`config.mk`:
```
export PLATFORM = asap7
export DESIGN_NAME = tx_burst_gen
export DESIGN_NICKNAME = d
export VERILOG_FILES = /design/src/rtl/tx_burst_gen.sv
export SDC_FILE = /design/constraint.sdc
export NUM_CORES = 1
export LEC_CHECK = 0
export BUFFER_PORTS_ARGS = -buffer_cell BUFx2_ASAP7_75t_R
export CORE_MARGIN = 1
export CORE_UTILIZATION = 58
export CORNER = WC
export DETAILED_ROUTE_END_ITERATION = 6
export PLACE_DENSITY = 0.78
export REMOVE_ABC_BUFFERS = 1
export SLEW_MARGIN = 10
export SYNTH_ARGS = -nofsm -noshare
export SYNTH_HDL_FRONTEND = slang
export SYNTH_SLANG_ARGS = --single-unit
```
`constraint.sdc`:
```
# times in ps, capacitances in fF
create_clock -name clk_in -period 935 [get_ports clk_in]
set_input_delay 93.5 -clock clk_in [delete_from_list [all_inputs] [get_ports clk_in]]
set_output_delay 93.5 -clock clk_in [all_outputs]
set_load 1 [all_outputs]
```
`src/rtl/tx_burst_gen.sv`:
```
// tx_burst_gen: ultrasonic transmit sequencer.
// On an accepted trigger it fires a complementary square-wave burst on tx_p/tx_n,
// waits a blanking gap, then opens a listen window for echo capture.
// Optional feature: define DEADTIME_EN to insert DEAD_CYC idle cycles at the
// start of every half-period (both legs low) without changing burst timing.
module tx_burst_gen #(
   parameter int HALF_PERIOD_CYC = 1875,
   parameter int NUM_CYCLES      = 8,
   parameter int BLANK_CYC       = 15000,
   parameter int LISTEN_CYC      = 100000,
   parameter int DEAD_CYC        = 94
) (
   input  logic       clk_in,
   input  logic       rst_in,
   input  logic       trigger_in,
   input  logic       enable_in,
   output logic       tx_p,
   output logic       tx_n,
   output logic       tx_active,
   output logic       listen_window,
   output logic       listen_start,
   output logic       listen_done,
   output logic       busy,
   output logic [7:0] overrun_cnt
);

   typedef enum logic [1:0] {
      IDLE   = 2'd0,
      BURST  = 2'd1,
      BLANK  = 2'd2,
      LISTEN = 2'd3
   } state_t;

   localparam int WIN_MAX = (BLANK_CYC > LISTEN_CYC) ? BLANK_CYC : LISTEN_CYC;
   localparam int PW      = $clog2(HALF_PERIOD_CYC);
   localparam int HW      = $clog2(2 * NUM_CYCLES);
   localparam int WW      = $clog2(WIN_MAX + 1);

   localparam logic [PW-1:0] PHASE_LAST  = PW'(HALF_PERIOD_CYC - 1);
   localparam logic [HW-1:0] HALF_LAST   = HW'(2 * NUM_CYCLES - 1);
   localparam logic [WW-1:0] BLANK_LAST  = WW'(BLANK_CYC - 1);
   localparam logic [WW-1:0] LISTEN_LAST = WW'(LISTEN_CYC - 1);

`ifdef DEADTIME_EN
   localparam int DEAD_EFF = DEAD_CYC;
`else
   // Without dead time the drive is active from the first cycle of each half-period.
   localparam int DEAD_EFF = DEAD_CYC * 0;
`endif

   state_t          state_q, state_d;
   logic [PW-1:0]   phase_q, phase_d;   // cycle within the current half-period
   logic [HW-1:0]   half_q,  half_d;    // half-period index; bit 0 selects the leg
   logic [WW-1:0]   win_q,   win_d;     // shared BLANK / LISTEN cycle counter
   logic [7:0]      overrun_q, overrun_d;

   logic            tx_p_q, tx_p_d;
   logic            tx_n_q, tx_n_d;
   logic            tx_active_q, tx_active_d;
   logic            listen_window_q, listen_window_d;
   logic            listen_start_q, listen_start_d;
   logic            listen_done_q, listen_done_d;
   logic            busy_q, busy_d;
   logic            in_dead;

   // Next-state, counter and registered-output decode.
   always_comb begin
      // NOTE: every variable gets a default first so no path leaves it unassigned and no latch is inferred.
      state_d   = state_q;
      phase_d   = phase_q;
      half_d    = half_q;
      win_d     = win_q;
      overrun_d = overrun_q;

      case (state_q)
         IDLE: begin
            if (trigger_in && enable_in) begin
               state_d = BURST;
               phase_d = '0;
               half_d  = '0;
            end
         end
         BURST: begin
            if (phase_q == PHASE_LAST) begin
               phase_d = '0;
               if (half_q == HALF_LAST) begin
                  state_d = BLANK;
                  win_d   = '0;
               end else begin
                  half_d = half_q + HW'(1);
               end
            end else begin
               phase_d = phase_q + PW'(1);
            end
         end
         BLANK: begin
            if (win_q == BLANK_LAST) begin
               state_d = LISTEN;
               win_d   = '0;
            end else begin
               win_d = win_q + WW'(1);
            end
         end
         LISTEN: begin
            if (win_q == LISTEN_LAST) begin
               state_d = IDLE;
            end else begin
               win_d = win_q + WW'(1);
            end
         end
         default: state_d = IDLE;
      endcase

      // A trigger arriving in any non-idle state is dropped and counted.
      if (trigger_in && (state_q != IDLE) && (overrun_q != 8'hFF)) begin
         overrun_d = overrun_q + 8'd1;
      end

      // Outputs are decoded from the next state so they appear registered on the same edge.
      in_dead         = (int'(phase_d) < DEAD_EFF);
      tx_active_d     = (state_d == BURST);
      tx_p_d          = tx_active_d && !half_d[0] && !in_dead;
      tx_n_d          = tx_active_d &&  half_d[0] && !in_dead;
      listen_window_d = (state_d == LISTEN);
      listen_start_d  = listen_window_d && (state_q != LISTEN);
      listen_done_d   = listen_window_d && (win_d == LISTEN_LAST);
      busy_d          = (state_d != IDLE);
   end

   // State, counter and output registers with synchronous reset.
   always_ff @(posedge clk_in) begin
      // NOTE: sequential state uses non-blocking assignments so all registers update from pre-edge values.
      if (rst_in) begin
         state_q         <= IDLE;
         phase_q         <= '0;
         half_q          <= '0;
         win_q           <= '0;
         overrun_q       <= '0;
         tx_p_q          <= 1'b0;
         tx_n_q          <= 1'b0;
         tx_active_q     <= 1'b0;
         listen_window_q <= 1'b0;
         listen_start_q  <= 1'b0;
         listen_done_q   <= 1'b0;
         busy_q          <= 1'b0;
      end else begin
         state_q         <= state_d;
         phase_q         <= phase_d;
         half_q          <= half_d;
         win_q           <= win_d;
         overrun_q       <= overrun_d;
         tx_p_q          <= tx_p_d;
         tx_n_q          <= tx_n_d;
         tx_active_q     <= tx_active_d;
         listen_window_q <= listen_window_d;
         listen_start_q  <= listen_start_d;
         listen_done_q   <= listen_done_d;
         busy_q          <= busy_d;
      end
   end

   assign tx_p          = tx_p_q;
   assign tx_n          = tx_n_q;
   assign tx_active     = tx_active_q;
   assign listen_window = listen_window_q;
   assign listen_start  = listen_start_q;
   assign listen_done   = listen_done_q;
   assign busy          = busy_q;
   assign overrun_cnt   = overrun_q;

endmodule

```
# Word level (Yosys, flattened, before mapping)
# Index checks and enable logic that the tools add are counted.
[word_totals]
register_bits = 49
inputBits = 4
elab_cells = 64
output_inout_bits = 15
[classes]
reduce_logical = 14
addsub = 4
eq_ne = 15
muxes = 18
[op_table]
columns = ["operator", "n"]
rows = [
  ["$mux W17", 4],
  ["$pmux W17 S3", 1],
  ["$eq A17 B17 Y1 const B", 2],
  ["$mux W11", 2],
  ["$pmux W11 S2", 1],
  ["$add A17 B1 Y17 const B", 1],
  ["$eq A17 B14 Y1 const B", 1],
  ["$mux W4", 3],
  ["$add A11 B1 Y11 const B", 1],
  ["$eq A11 B11 Y1 const B", 1],
  ["$mux W2", 5],
  ["$add A8 B1 Y8 const B", 1],
  ["$ne A2 B2 Y1 const B", 4],
  ["$ne A8 B8 Y1 const B", 1],
  ["$pmux W2 S4", 1],
  ["$pmux W4 S2", 1],
  ["$logic_and A1 B1 Y1", 7],
  ["$eq A2 B2 Y1 const B", 3],
  ["$reduce_bool A2 Y1", 3],
  ["$add A4 B1 Y4 const B", 1],
  ["$eq A2 B1 Y1 const B", 2],
  ["$eq A4 B4 Y1 const B", 1],
  ["$reduce_and A4 Y1", 1],
  ["$logic_not A2 Y1", 1],
  ["other kinds (2)", 2],
]

# Logic depth before layout (Yosys ltp)
# Gate-level depths: netlist of run 1.
[logic_depth]
depth_word = 6
ltp_mapped = 10
mapped_depth_nobuf = 8

# Worst setup path after synthesis of run 1
# Ideal clock, no wire load.
[synth_timing]
kind = "flip-flop to flip-flop"
start = "register win_q[16]"
end = "register listen_done_q, in the netlist listen_done"
period_less_slack_ps = 575.0
path_stages_with_launch = 9
path_slack_ps = 360.0
path_buffers = 0
t_arrival_ps = 545.0
cell_sequence = "DFFHQNx1 -> OR4x1 -> OR4x1 -> OR4x1 -> OA211x2 -> OAI22x1 -> AND5x1 -> AND5x1 -> AND5x2"
[synth_via]
elab_chain_cells = 5
word_cells_on_any_way = 14
cone_classes = "add/sub: 1; eq/ne: 4; mux: 8; reduce/logical: 1"
[synth_rtl]
columns = ["item", "line", "source"]
rows = [
  ["from (decl)", "54", "logic [WW-1:0] win_q, win_d;"],
  ["from (signal assigned)", "150", "win_q <= win_d;"],
  ["$add A17 B1 Y17, or another cell as far along", "101, 108", ""],
  ["$mux W17, or another cell as far along", "105", "if (win_q == LISTEN_LAST) begin"],
  ["$pmux W17 S3 / $pmux W2 S4 (equally long branches)", "75", "case (state_q)"],
  ["$eq A17 B17 Y1 / $eq A2 B2 Y1 (equally long branches)", "126, 124", ""],
  ["$logic_and A1 B1 Y1 *", "126", "listen_done_d = listen_window_d && (win_d == LISTEN_LAST);"],
  ["to (signal assigned)", "157", "listen_done_q <= listen_done_d;"],
  ["to (decl)", "62", "logic listen_done_q, listen_done_d;"],
]
# Mark *: on every way between the ends. The rest lies on a longest branch, timed or not.
# A chain may end at the register's enable or synchronous reset.

# Worst setup path after layout of run 1
[layout_timing]
start = "register win_q[15]"
end = "register listen_done_q, in the netlist listen_done"
# The elaborated chain is that of the path after synthesis.

==> flow_summary.yaml, run 1 <==
global_route:
  grt_use_total: 0.0840
  grtUsagem4: 0.0236
  grt_overflow_total: 0
  grt_pass1_wl_um: 1190
  grt_use_m3: 0.176
  gr-max-usage-layer: "M2"
  grt_use_m2: 0.185
  grt_pass1_vias: 2661
  grt_max_degree: 22
final_layout:
  n_fill_cell: 366
  nets: 356
  area_growth_pct: 8.25
  drive_above_1_share: 0.275
  seqCellArea_um2: 14.3
  antennaDiodeCount: 0
  multi_input_area_um2: 23.0
  final_area_um2: 43.6
cts:
  clkSlewWorstSetupHoldPaths_ps: 70
  cts_resized: 0
  cts_hold_buf: 0
  cts_max_level: 2
  ctsRootBufferMaster: "BUFx2"
  cts_made_buffers: 5
  clock_sinks: 49
  cts_setup_buffers: 0
  cts_tree: "done"
  clockBufferDepth: 2
  clock_latency_ps: 88
detailed_routing:
  wl_um: 731
  ant_nets: 0
  via_per_inst: 7.06
  vias: 2917
  drc: 0
  wl_per_cell_um: 1.77
  drt_iter0_drc: 61
  drtPass1Iterations: 4
floorplanning:
  dieArea_um2: 107
  initial_core_util: 0.602
  die_w_um: 10.3
  die_h_um: 10.3
  fp-row-count: 30
  coreArea_um2: 66.9
  io_pins: 19
place:
  dp_hpwl_um: 537
  placed_cell_area_um2: 42.6
  gp_congestion: 0.610
  port_buffers: 18
sta:
  timing.final.hold_violations: 0
  max_slew.worst_pin.slew_ps: 200
  rsz0062_at_grt: "no"
  finalSetupViolations: 0
  finalSetupTns_ps: 0
  fin_skew_ps: 9.82
  finalCritPeriodShare: 0.651
  slew_headroom: 0.376
  max_clock_freq_mhz: 1640
  min_period_ps: 609
  final_max_slew_viol_count: 0
  hold_ws_ps: 80.6
pwr:
  power_leakage_nw: 562
  powerDensity_nw_per_um2: 1960
  ir_drop_v: 0.00112
logic_synthesis:
  synth-seq-cells: 49
  synth.avg_cell_area_um2: 0.120
  ys_seq_area_frac: 0.355
  syn_area_um2: 40.3
  ys_types: 30
  synth_cells: 337
  ys.warnings.count: 1
worst_setup_path:
  criticalPathCategory: "reg -> reg"
  cp.arrival_ps: 674
  required_ps: 1000
  critical_path.endpoint_type: "register"
  worstSetupStartpointType: "register"
  cp_max_fo: 5
min_path:
  hp-class: "in -> reg"
run_status:
  status: "finished, final reports clean"
flow_run:
  drv_cap: 0
-- power by group --
part           internal [W]  leakage [nW]  switching (W)   total [W]
Sequential        0.0000491           124    0.000000488   0.0000497
Clock             0.0000146          17.6      0.0000160   0.0000307
Combinational    0.00000176           420     0.00000282  0.00000500
Total             0.0000655           562      0.0000193   0.0000854
-- routing by layer --
layer	vias to the layer above	wire (µm)
M1	1173	-
M2	1559	281
M3	164	369
M4	21	67
M5	0	13
M6	0	0
M7	-	0
-- through the flow --
step	util	total power (W)	setup WS, ps	cells
final	0.652	0.0000854	326	413
after global routing	0.652	0.0000874	317	413
after CTS	0.652	0.0000857	330	413
after detailed placement	0.637	0.0000567	344	405
after global placement	0.637	0.0000567	349	405
after floorplan	-	0.0000551	302	326
-- worst max-delay path, stage by stage, from the launching register on --
cell	delay, ps
DFFHQNx1	112
OR4x1	65
OR4x1	61
OR4x1	75
OA211x2	61
OAI22x1	25
AND5x1	64
AND5x1	62
AND5x2	60
-- Yosys cell counts, drive strengths merged --
cell type | number | share of area
AND5 | 6 | 0.022
AO31 | 1 | 0.0058
OA21 | 20 | 0.051
OR3 | 31 | 0.067
OR4 | 15 | 0.038
OR2 | 8 | 0.017
AOI211 | 1 | 0.0043
AOI21 | 7 | 0.020
BUF | 11 | 0.020
AO21 | 20 | 0.043
NOR3 | 2 | 0.0080
OR5 | 1 | 0.0029
NAND3 | 1 | 0.0040
NAND2 | 20 | 0.043
XNOR2 | 7 | 0.028
INV | 50 | 0.054
OA22 | 2 | 0.0072
AND3 | 11 | 0.024
AO221 | 1 | 0.0036
AOI22 | 1 | 0.0036
OAI21 | 8 | 0.023
OA31 | 2 | 0.011
AND2 | 23 | 0.050
OA211 | 5 | 0.014
AND4 | 6 | 0.015
DFFHQN | 49 | 0.35
OAI22 | 2 | 0.0072
NOR2 | 26 | 0.056
-- path summary, 6_finish.rpt --
path | startpoint | endpoint | slack, ps | cells after the start
max | win_q[15] | listen_done | 326 | 8
min | rst_in | phase_q[6] | 81 | 2
max reg2reg | win_q[15] | listen_done | 326 | 8
min reg2reg | half_q[3] | half_q[3] | 101 | 3
-- cell usage in the layout (no fill, tap or decap), types with 11 or more instances in the layout --
cell type,n
OR4x1,14
AND2x2,23
AND3x1,11
BUFx2,24
OR3x1,31
AO21x1,20
NOR2x1,26
INVx1,50
DFFHQNx1,49
OA21x2,20
NAND2x1,20
-- cell families after synthesis --
family / count (synthesis) / synth area share
AO/OA/AOI/OAI: 70 / 0.195
XOR/XNOR: 7 / 0.0279
buffers and inverters: 61 / 0.0742
flip-flops: 49 / 0.355
AND/OR/NAND/NOR: 150 / 0.349
-- area by class of cell --
class                      count  area share
sequential                    49       0.328
tap                           60      0.0401
timing repair buffer          19      0.0318
clock inverter                 1     0.00167
clock buffer                   7      0.0211
inverter                      50      0.0502
multi-input combinational    227       0.528
-- sequential cells by signal, indices dropped and copies added (netlist names) --
| name | count |
|---|---|
| listen_done | 1 |
| phase_q | 11 |
| state_q | 2 |
| listen_start | 1 |
| tx_p | 1 |
| tx_n | 1 |
| overrun_cnt | 8 |
| busy | 1 |
| half_q | 4 |
| win_q | 17 |
| tx_active | 1 |
| listen_window | 1 |
No activity file was read; power rests on OpenSTA's default activity.
==> inputs of run 2 (changes only) <==
--- a/config.mk
+++ b/config.mk
@@ -5,12 +5,13 @@
 export SDC_FILE = /design/constraint.sdc
 export NUM_CORES = 1
 export LEC_CHECK = 0
+export ABC_AREA = 1
 export BUFFER_PORTS_ARGS = -buffer_cell BUFx2_ASAP7_75t_R
 export CORE_MARGIN = 1
-export CORE_UTILIZATION = 58
+export CORE_UTILIZATION = 55
 export CORNER = WC
 export DETAILED_ROUTE_END_ITERATION = 6
-export PLACE_DENSITY = 0.78
+export PLACE_DENSITY = 0.77
 export REMOVE_ABC_BUFFERS = 1
 export SLEW_MARGIN = 10
 export SYNTH_ARGS = -nofsm -noshare
==> constraint.sdc (replaced) <==
# times in ps, capacitances in fF
create_clock -name clk_in -period 550 [get_ports clk_in]
set_input_delay 55 -clock clk_in [delete_from_list [all_inputs] [get_ports clk_in]]
set_output_delay 55 -clock clk_in [all_outputs]
set_load 1 [all_outputs]
==> run 2 against run 1 <==
  * Maximum frequency up 22%
  * Global-route usage down 0.29 points
  * Clock power up 22%
  * Design area up 9.9%
  * Largest power group unchanged
  * Routed wire length up 4.2%
  * Total power up 53%
  * Critical path type unchanged
  * Largest cell class unchanged
==> flow_summary.yaml, run 2 <==
run_status:
  status: "finished, final reports clean"
sta:
  min_period_ps: 500
  max_slew.worst_pin.slew_ps: 130
  finalCritPeriodShare: 0.909
  finalSetupTns_ps: 0
  max_clock_freq_mhz: 2000
  hold_ws_ps: 28.5
  rsz0062_at_grt: "no"
  slew_headroom: 0.594
  final_max_slew_viol_count: 0
  fin_skew_ps: 9.45
  finalSetupViolations: 0
  timing.final.hold_violations: 0
detailed_routing:
  wl_per_cell_um: 1.66
  ant_nets: 0
  drtPass1Iterations: 4
  vias: 2910
  drt_iter0_drc: 67
  drc: 0
  wl_um: 762
  via_per_inst: 6.33
global_route:
  grt_overflow_total: 0
  grt_max_degree: 16
  grt_pass1_wl_um: 1280
  grt_use_total: 0.0811
  grt_pass1_vias: 2787
floorplanning:
  dieArea_um2: 121
  coreArea_um2: 79.9
  initial_core_util: 0.558
  die_w_um: 11
  fp-row-count: 33
  io_pins: 19
  die_h_um: 11
logic_synthesis:
  synth_top_area_share: 0.321
  async_flop_share: 0
  synth_ff_type: "DFFHQNx1"
  ys.warnings.count: 1
  syn_area_um2: 44.6
  synth_most_common_cell: "INVx1"
  synthTopCellsByArea: "DFFHQNx1 (32%), NOR2x1 (9.4%), NAND2x1 (7.3%), AND2x2 (6.1%), AOI21x1 (5.8%)"
  synth.top_cells.by_count: "INVx1 (57), DFFHQNx1 (49), NOR2x1 (48), NAND2x1 (37), AND2x2 (31)"
  synth-seq-cells: 49
  ys_types: 34
  synth_cells: 373
  synth.avg_cell_area_um2: 0.119
  ys_seq_area_frac: 0.321
  synth_top_area_cell: "DFFHQNx1"
pwr:
  p_int_w: 0.0000985
  power_leakage_nw: 600
  power_switching_w: 0.0000318
  swShare: 0.243
  powerDensity_nw_per_um2: 2730
  ir_drop_v: 0.000919
  pwr-share-seq: 0.642
  pwr-share-comb: 0.072
  p_clk_frac: 0.286
cts:
  cts_made_buffers: 5
  clkSlewWorstSetupHoldPaths_ps: 65
  clock_sinks: 49
  cts_max_level: 2
  cts_setup_buffers: 0
  cts_resized: 0
  cts_hold_buf: 0
  ctsRootBufferMaster: "BUFx2"
  clockBufferDepth: 2
  cts_tree: "done"
  clock_latency_ps: 85
final_layout:
  multi_input_area_um2: 26.4
  layout.cells.most_common: "INVx1"
  nets: 397
  seqCellArea_um2: 14.3
  n_fill_cell: 447
  mostFrequentLayoutCells: "INVx1 (57), DFFHQNx1 (49), NOR2x1 (48)"
  stdcell_count: 460
  drive_above_1_share: 0.259
  area_growth_pct: 7.56
  top_register: "win_q"
  largest_reg_flops: 17
  antennaDiodeCount: 0
worst_setup_path:
  cp_max_fo: 5
  criticalPathCategory: "reg -> reg"
  reg2reg_depth: 10
  cp.arrival_ps: 564
  worstSetupStartpointType: "register"
  critical_path.endpoint_type: "register"
  required_ps: 614
place:
  gp_congestion: 0.542
  port_buffers: 18
  placedCellCount: 452
  dp_hpwl_um: 612
min_path:
  hp-class: "in -> reg"
  min_path_cells: 2
flow_run:
  drv_cap: 0
[run 2: power by group through the flow]
stage / clock, W / sequential [W] / combinational [W]
after floorplan: 0 / 0.0000875 / 0.00000674
after global placement: 0 / 0.0000876 / 0.00000931
after detailed placement: 0 / 0.0000876 / 0.00000942
after CTS: 0.0000382 / 0.0000841 / 0.00000943
after global routing: 0.0000405 / 0.0000842 / 0.00000989
final: 0.0000375 / 0.0000841 / 0.00000936
[run 2: per-stage QoR]
stage | setup WS [ps] | cell area [µm²] | util | power [W]
floorplan | 21.8 | 43.6 | - | 0.0000943
global placement | 65.6 | 47.3 | 0.592 | 0.0000969
detailed placement | 62.6 | 47.3 | 0.592 | 0.0000970
CTS | 49.3 | 47.9 | 0.600 | 0.000132
global route | 28.4 | 47.9 | 0.600 | 0.000135
finish | 50.0 | 47.9 | 0.600 | 0.000131
[run 2: routing by layer]
metal | global-route usage | wire [µm]
M2 | 0.191 | 306
M3 | 0.169 | 380
M4 | 0.0162 | 60
M5 | 0.0161 | 15
M6 | 0 | 0
M7 | 0 | 0
[run 2: kinds of logic after synthesis]
logic type / synth area share
and+or+nand+nor: 0.358
AOI/OAI and AO/OA: 0.202
buffers and inverters: 0.0864
DFF: 0.321
xor gates and xnor gates: 0.0324
[run 2: final cells by class]
type	count	share of cell area
multi-input combinational	249	0.551
sequential	49	0.298
inverter	64	0.0608
tap	66	0.0402
timing repair buffer	24	0.0365
clock buffer	7	0.0116
clock inverter	1	0.00152
[run 2: worst paths after layout]
check	start	end	slack, ps
max reg2reg	win_q[3]	listen_done	50
min	rst_in	overrun_cnt[2]	28
min reg2reg	half_q[3]	half_q[3]	78
max	win_q[3]	listen_done	50
[run 2: worst max-delay path, cell delays in order, from the launching register on]
cell	delay, ps
DFFHQNx1	134
NOR2x1	46
NAND2x2	41
NOR2x1	34
NAND2x1	55
XOR2x2	56
OAI21x1	29
OAI21x1	26
NOR2x1	22
NAND3x1	19
NOR2x1	16
==> inputs of run 3 (changes only) <==
--- a/config.mk
+++ b/config.mk
@@ -13,6 +13,7 @@
 export DETAILED_ROUTE_END_ITERATION = 6
 export PLACE_DENSITY = 0.77
 export REMOVE_ABC_BUFFERS = 1
+export SKIP_CTS_REPAIR_TIMING = 1
 export SLEW_MARGIN = 10
 export SYNTH_ARGS = -nofsm -noshare
 export SYNTH_HDL_FRONTEND = slang
==> constraint.sdc (replaced) <==
# times in ps, capacitances in fF
create_clock -name clk_in -period 550 [get_ports clk_in]
set_input_delay 27.5 -clock clk_in [delete_from_list [all_inputs] [get_ports clk_in]]
set_output_delay 27.5 -clock clk_in [all_outputs]
set_load 1 [all_outputs]
==> run 3 against run 2 <==
  * Clock power is 61% higher
  * Clock skew increased by 1.9 ps
  * Critical path depth is 3 lower
  * Maximum frequency down 0.52%
==> flow_summary.yaml, run 3 (synthesis gave the netlist of run 2 again) <==
run_status:
  status: "finished, final reports clean"
floorplanning:
  dieArea_um2: 121
  die_h_um: 11
  io_pins: 19
  initial_core_util: 0.558
  die_w_um: 11
  fp-row-count: 33
  coreArea_um2: 79.9
detailed_routing:
  wl_um: 780
  via_per_inst: 6.41
  vias: 2944
  drt_iter0_drc: 47
  drtPass1Iterations: 4
  wl_per_cell_um: 1.70
  ant_nets: 0
  drc: 0
cts:
  ctsRootBufferMaster: "BUFx2"
  clockBufferDepth: 2
  cts_made_buffers: 5
  clock_sinks: 49
  clkSlewWorstSetupHoldPaths_ps: 70
  cts_max_level: 2
  cts_tree: "done"
  clock_latency_ps: 87
final_layout:
  n_fill_cell: 453
  drive_above_1_share: 0.257
  layout.cells.most_common: "INVx1"
  mostFrequentLayoutCells: "INVx1 (57), DFFHQNx1 (49), NOR2x1 (48)"
  stdcell_count: 459
  antennaDiodeCount: 0
  nets: 396
  largest_reg_flops: 17
  post-route-util: 0.607
  area_growth_pct: 8.74
  top_register: "win_q"
sta:
  fin_skew_ps: 11.4
  rsz0062_at_grt: "no"
  min_period_ps: 503
  final_max_slew_viol_count: 0
  finalSetupTns_ps: 0
  max_clock_freq_mhz: 1990
  timing.final.ws_setup_ps: 47.4
  finalCritPeriodShare: 0.914
  finalSetupViolations: 0
  slew_headroom: 0.535
  max_slew.worst_pin.slew_ps: 149
  timing.final.hold_violations: 0
worst_setup_path:
  worstSetupStartpointType: "register"
  reg2reg_depth: 7
  critical_path.endpoint_type: "register"
  critPathSlowestCell: "DFFHQNx1"
  regToRegEndpoint: "tx_n"
  required_ps: 613
  cp.arrival_ps: 565
  criticalPathCategory: "reg -> reg"
  max_stage_delay_ps: 136
  path_cells: "INVx2 > NOR2x1 > OAI21x1 > NAND2x2 > OR3x1 > AND3x1 > AND3x2"
  cp_max_fo: 9
  cp_top_family: "simple AND/OR/NAND/NOR gates"
  cp_num_buf_inv: 1
  regToRegStartpoint: "state_q[1]"
  timing.reg2reg.setup_slack_ps: 47
place:
  placedCellCount: 450
  dp_slack_ps: 60.8
  gp_congestion: 0.562
  dp_hpwl_um: 612
  port_buffers: 18
pwr:
  ir_drop_v: 0.00151
  finalPower_w: 0.000154
  power_leakage_nw: 614
  powerDensity_nw_per_um2: 3180
global_route:
  grt_overflow_total: 0
  grt_max_degree: 16
  grt_pass1_vias: 2825
  grt_use_total: 0.0807
  grt_pass1_wl_um: 1270
min_path:
  min_path_cells: 3
  hold-path-endpoint: "state_q[0]"
  min-delay-start: "enable_in"
  hp-class: "in -> reg"
flow_run:
  drv_cap: 0
==> run 3: power breakdown <==
part / switching (W) / leakage (nW) / internal [W]
sequential: 0.000000537 / 124 / 0.0000834
clock: 0.0000268 / 23.1 / 0.0000336
combinational: 0.00000574 / 467 / 0.00000313
==> run 3: worst max path at each step <==
| stage | start | cells after the start | end | slack (ps) |
|---|---|---|---|---|
| final | state_q[1] | 7 | tx_n | 47 |
| after global placement | state_q[1] | 10 | listen_done | 68 |
| after floorplan | state_q[1] | 10 | listen_done | 22 |
| after global routing | state_q[1] | 10 | listen_done | 22 |
| after CTS | state_q[1] | 7 | tx_n | 45 |
| after detailed placement | state_q[1] | 10 | listen_done | 61 |
==> run 3: stage by stage <==
step                      area [µm²]  hold WS [ps]
after floorplan                 43.6          20.5
after global placement          47.2          80.5
after detailed placement        47.2          80.8
after CTS                       48.4         -6.10
after global routing            48.4          5.03
final                           48.4          7.48
==> run 3: area by class of cell <==
class,count,area [µm²],area share
timing repair buffer,23,1.69,0.0349
inverter,64,2.92,0.0602
clock buffer,8,1.21,0.0250
tap,66,1.92,0.0397
sequential,49,14.3,0.295
multi-input combinational,249,26.4,0.545
==> run 3: routing by layer <==
metal,GRT usage,wire [µm],vias to the layer above
M1,-,-,1219
M2,0.186,324,1589
M3,0.168,389,115
M4,0.0159,46,21
M5,0.0199,19,0
M6,0,0,0
M7,0,0,-
==> run 3: worst reg2reg max path, stage by stage, from the launching register on <==
cell,delay [ps]
DFFHQNx1,136
INVx2,28
NOR2x1,36
OAI21x1,68
NAND2x2,69
OR3x1,40
AND3x1,53
AND3x2,51
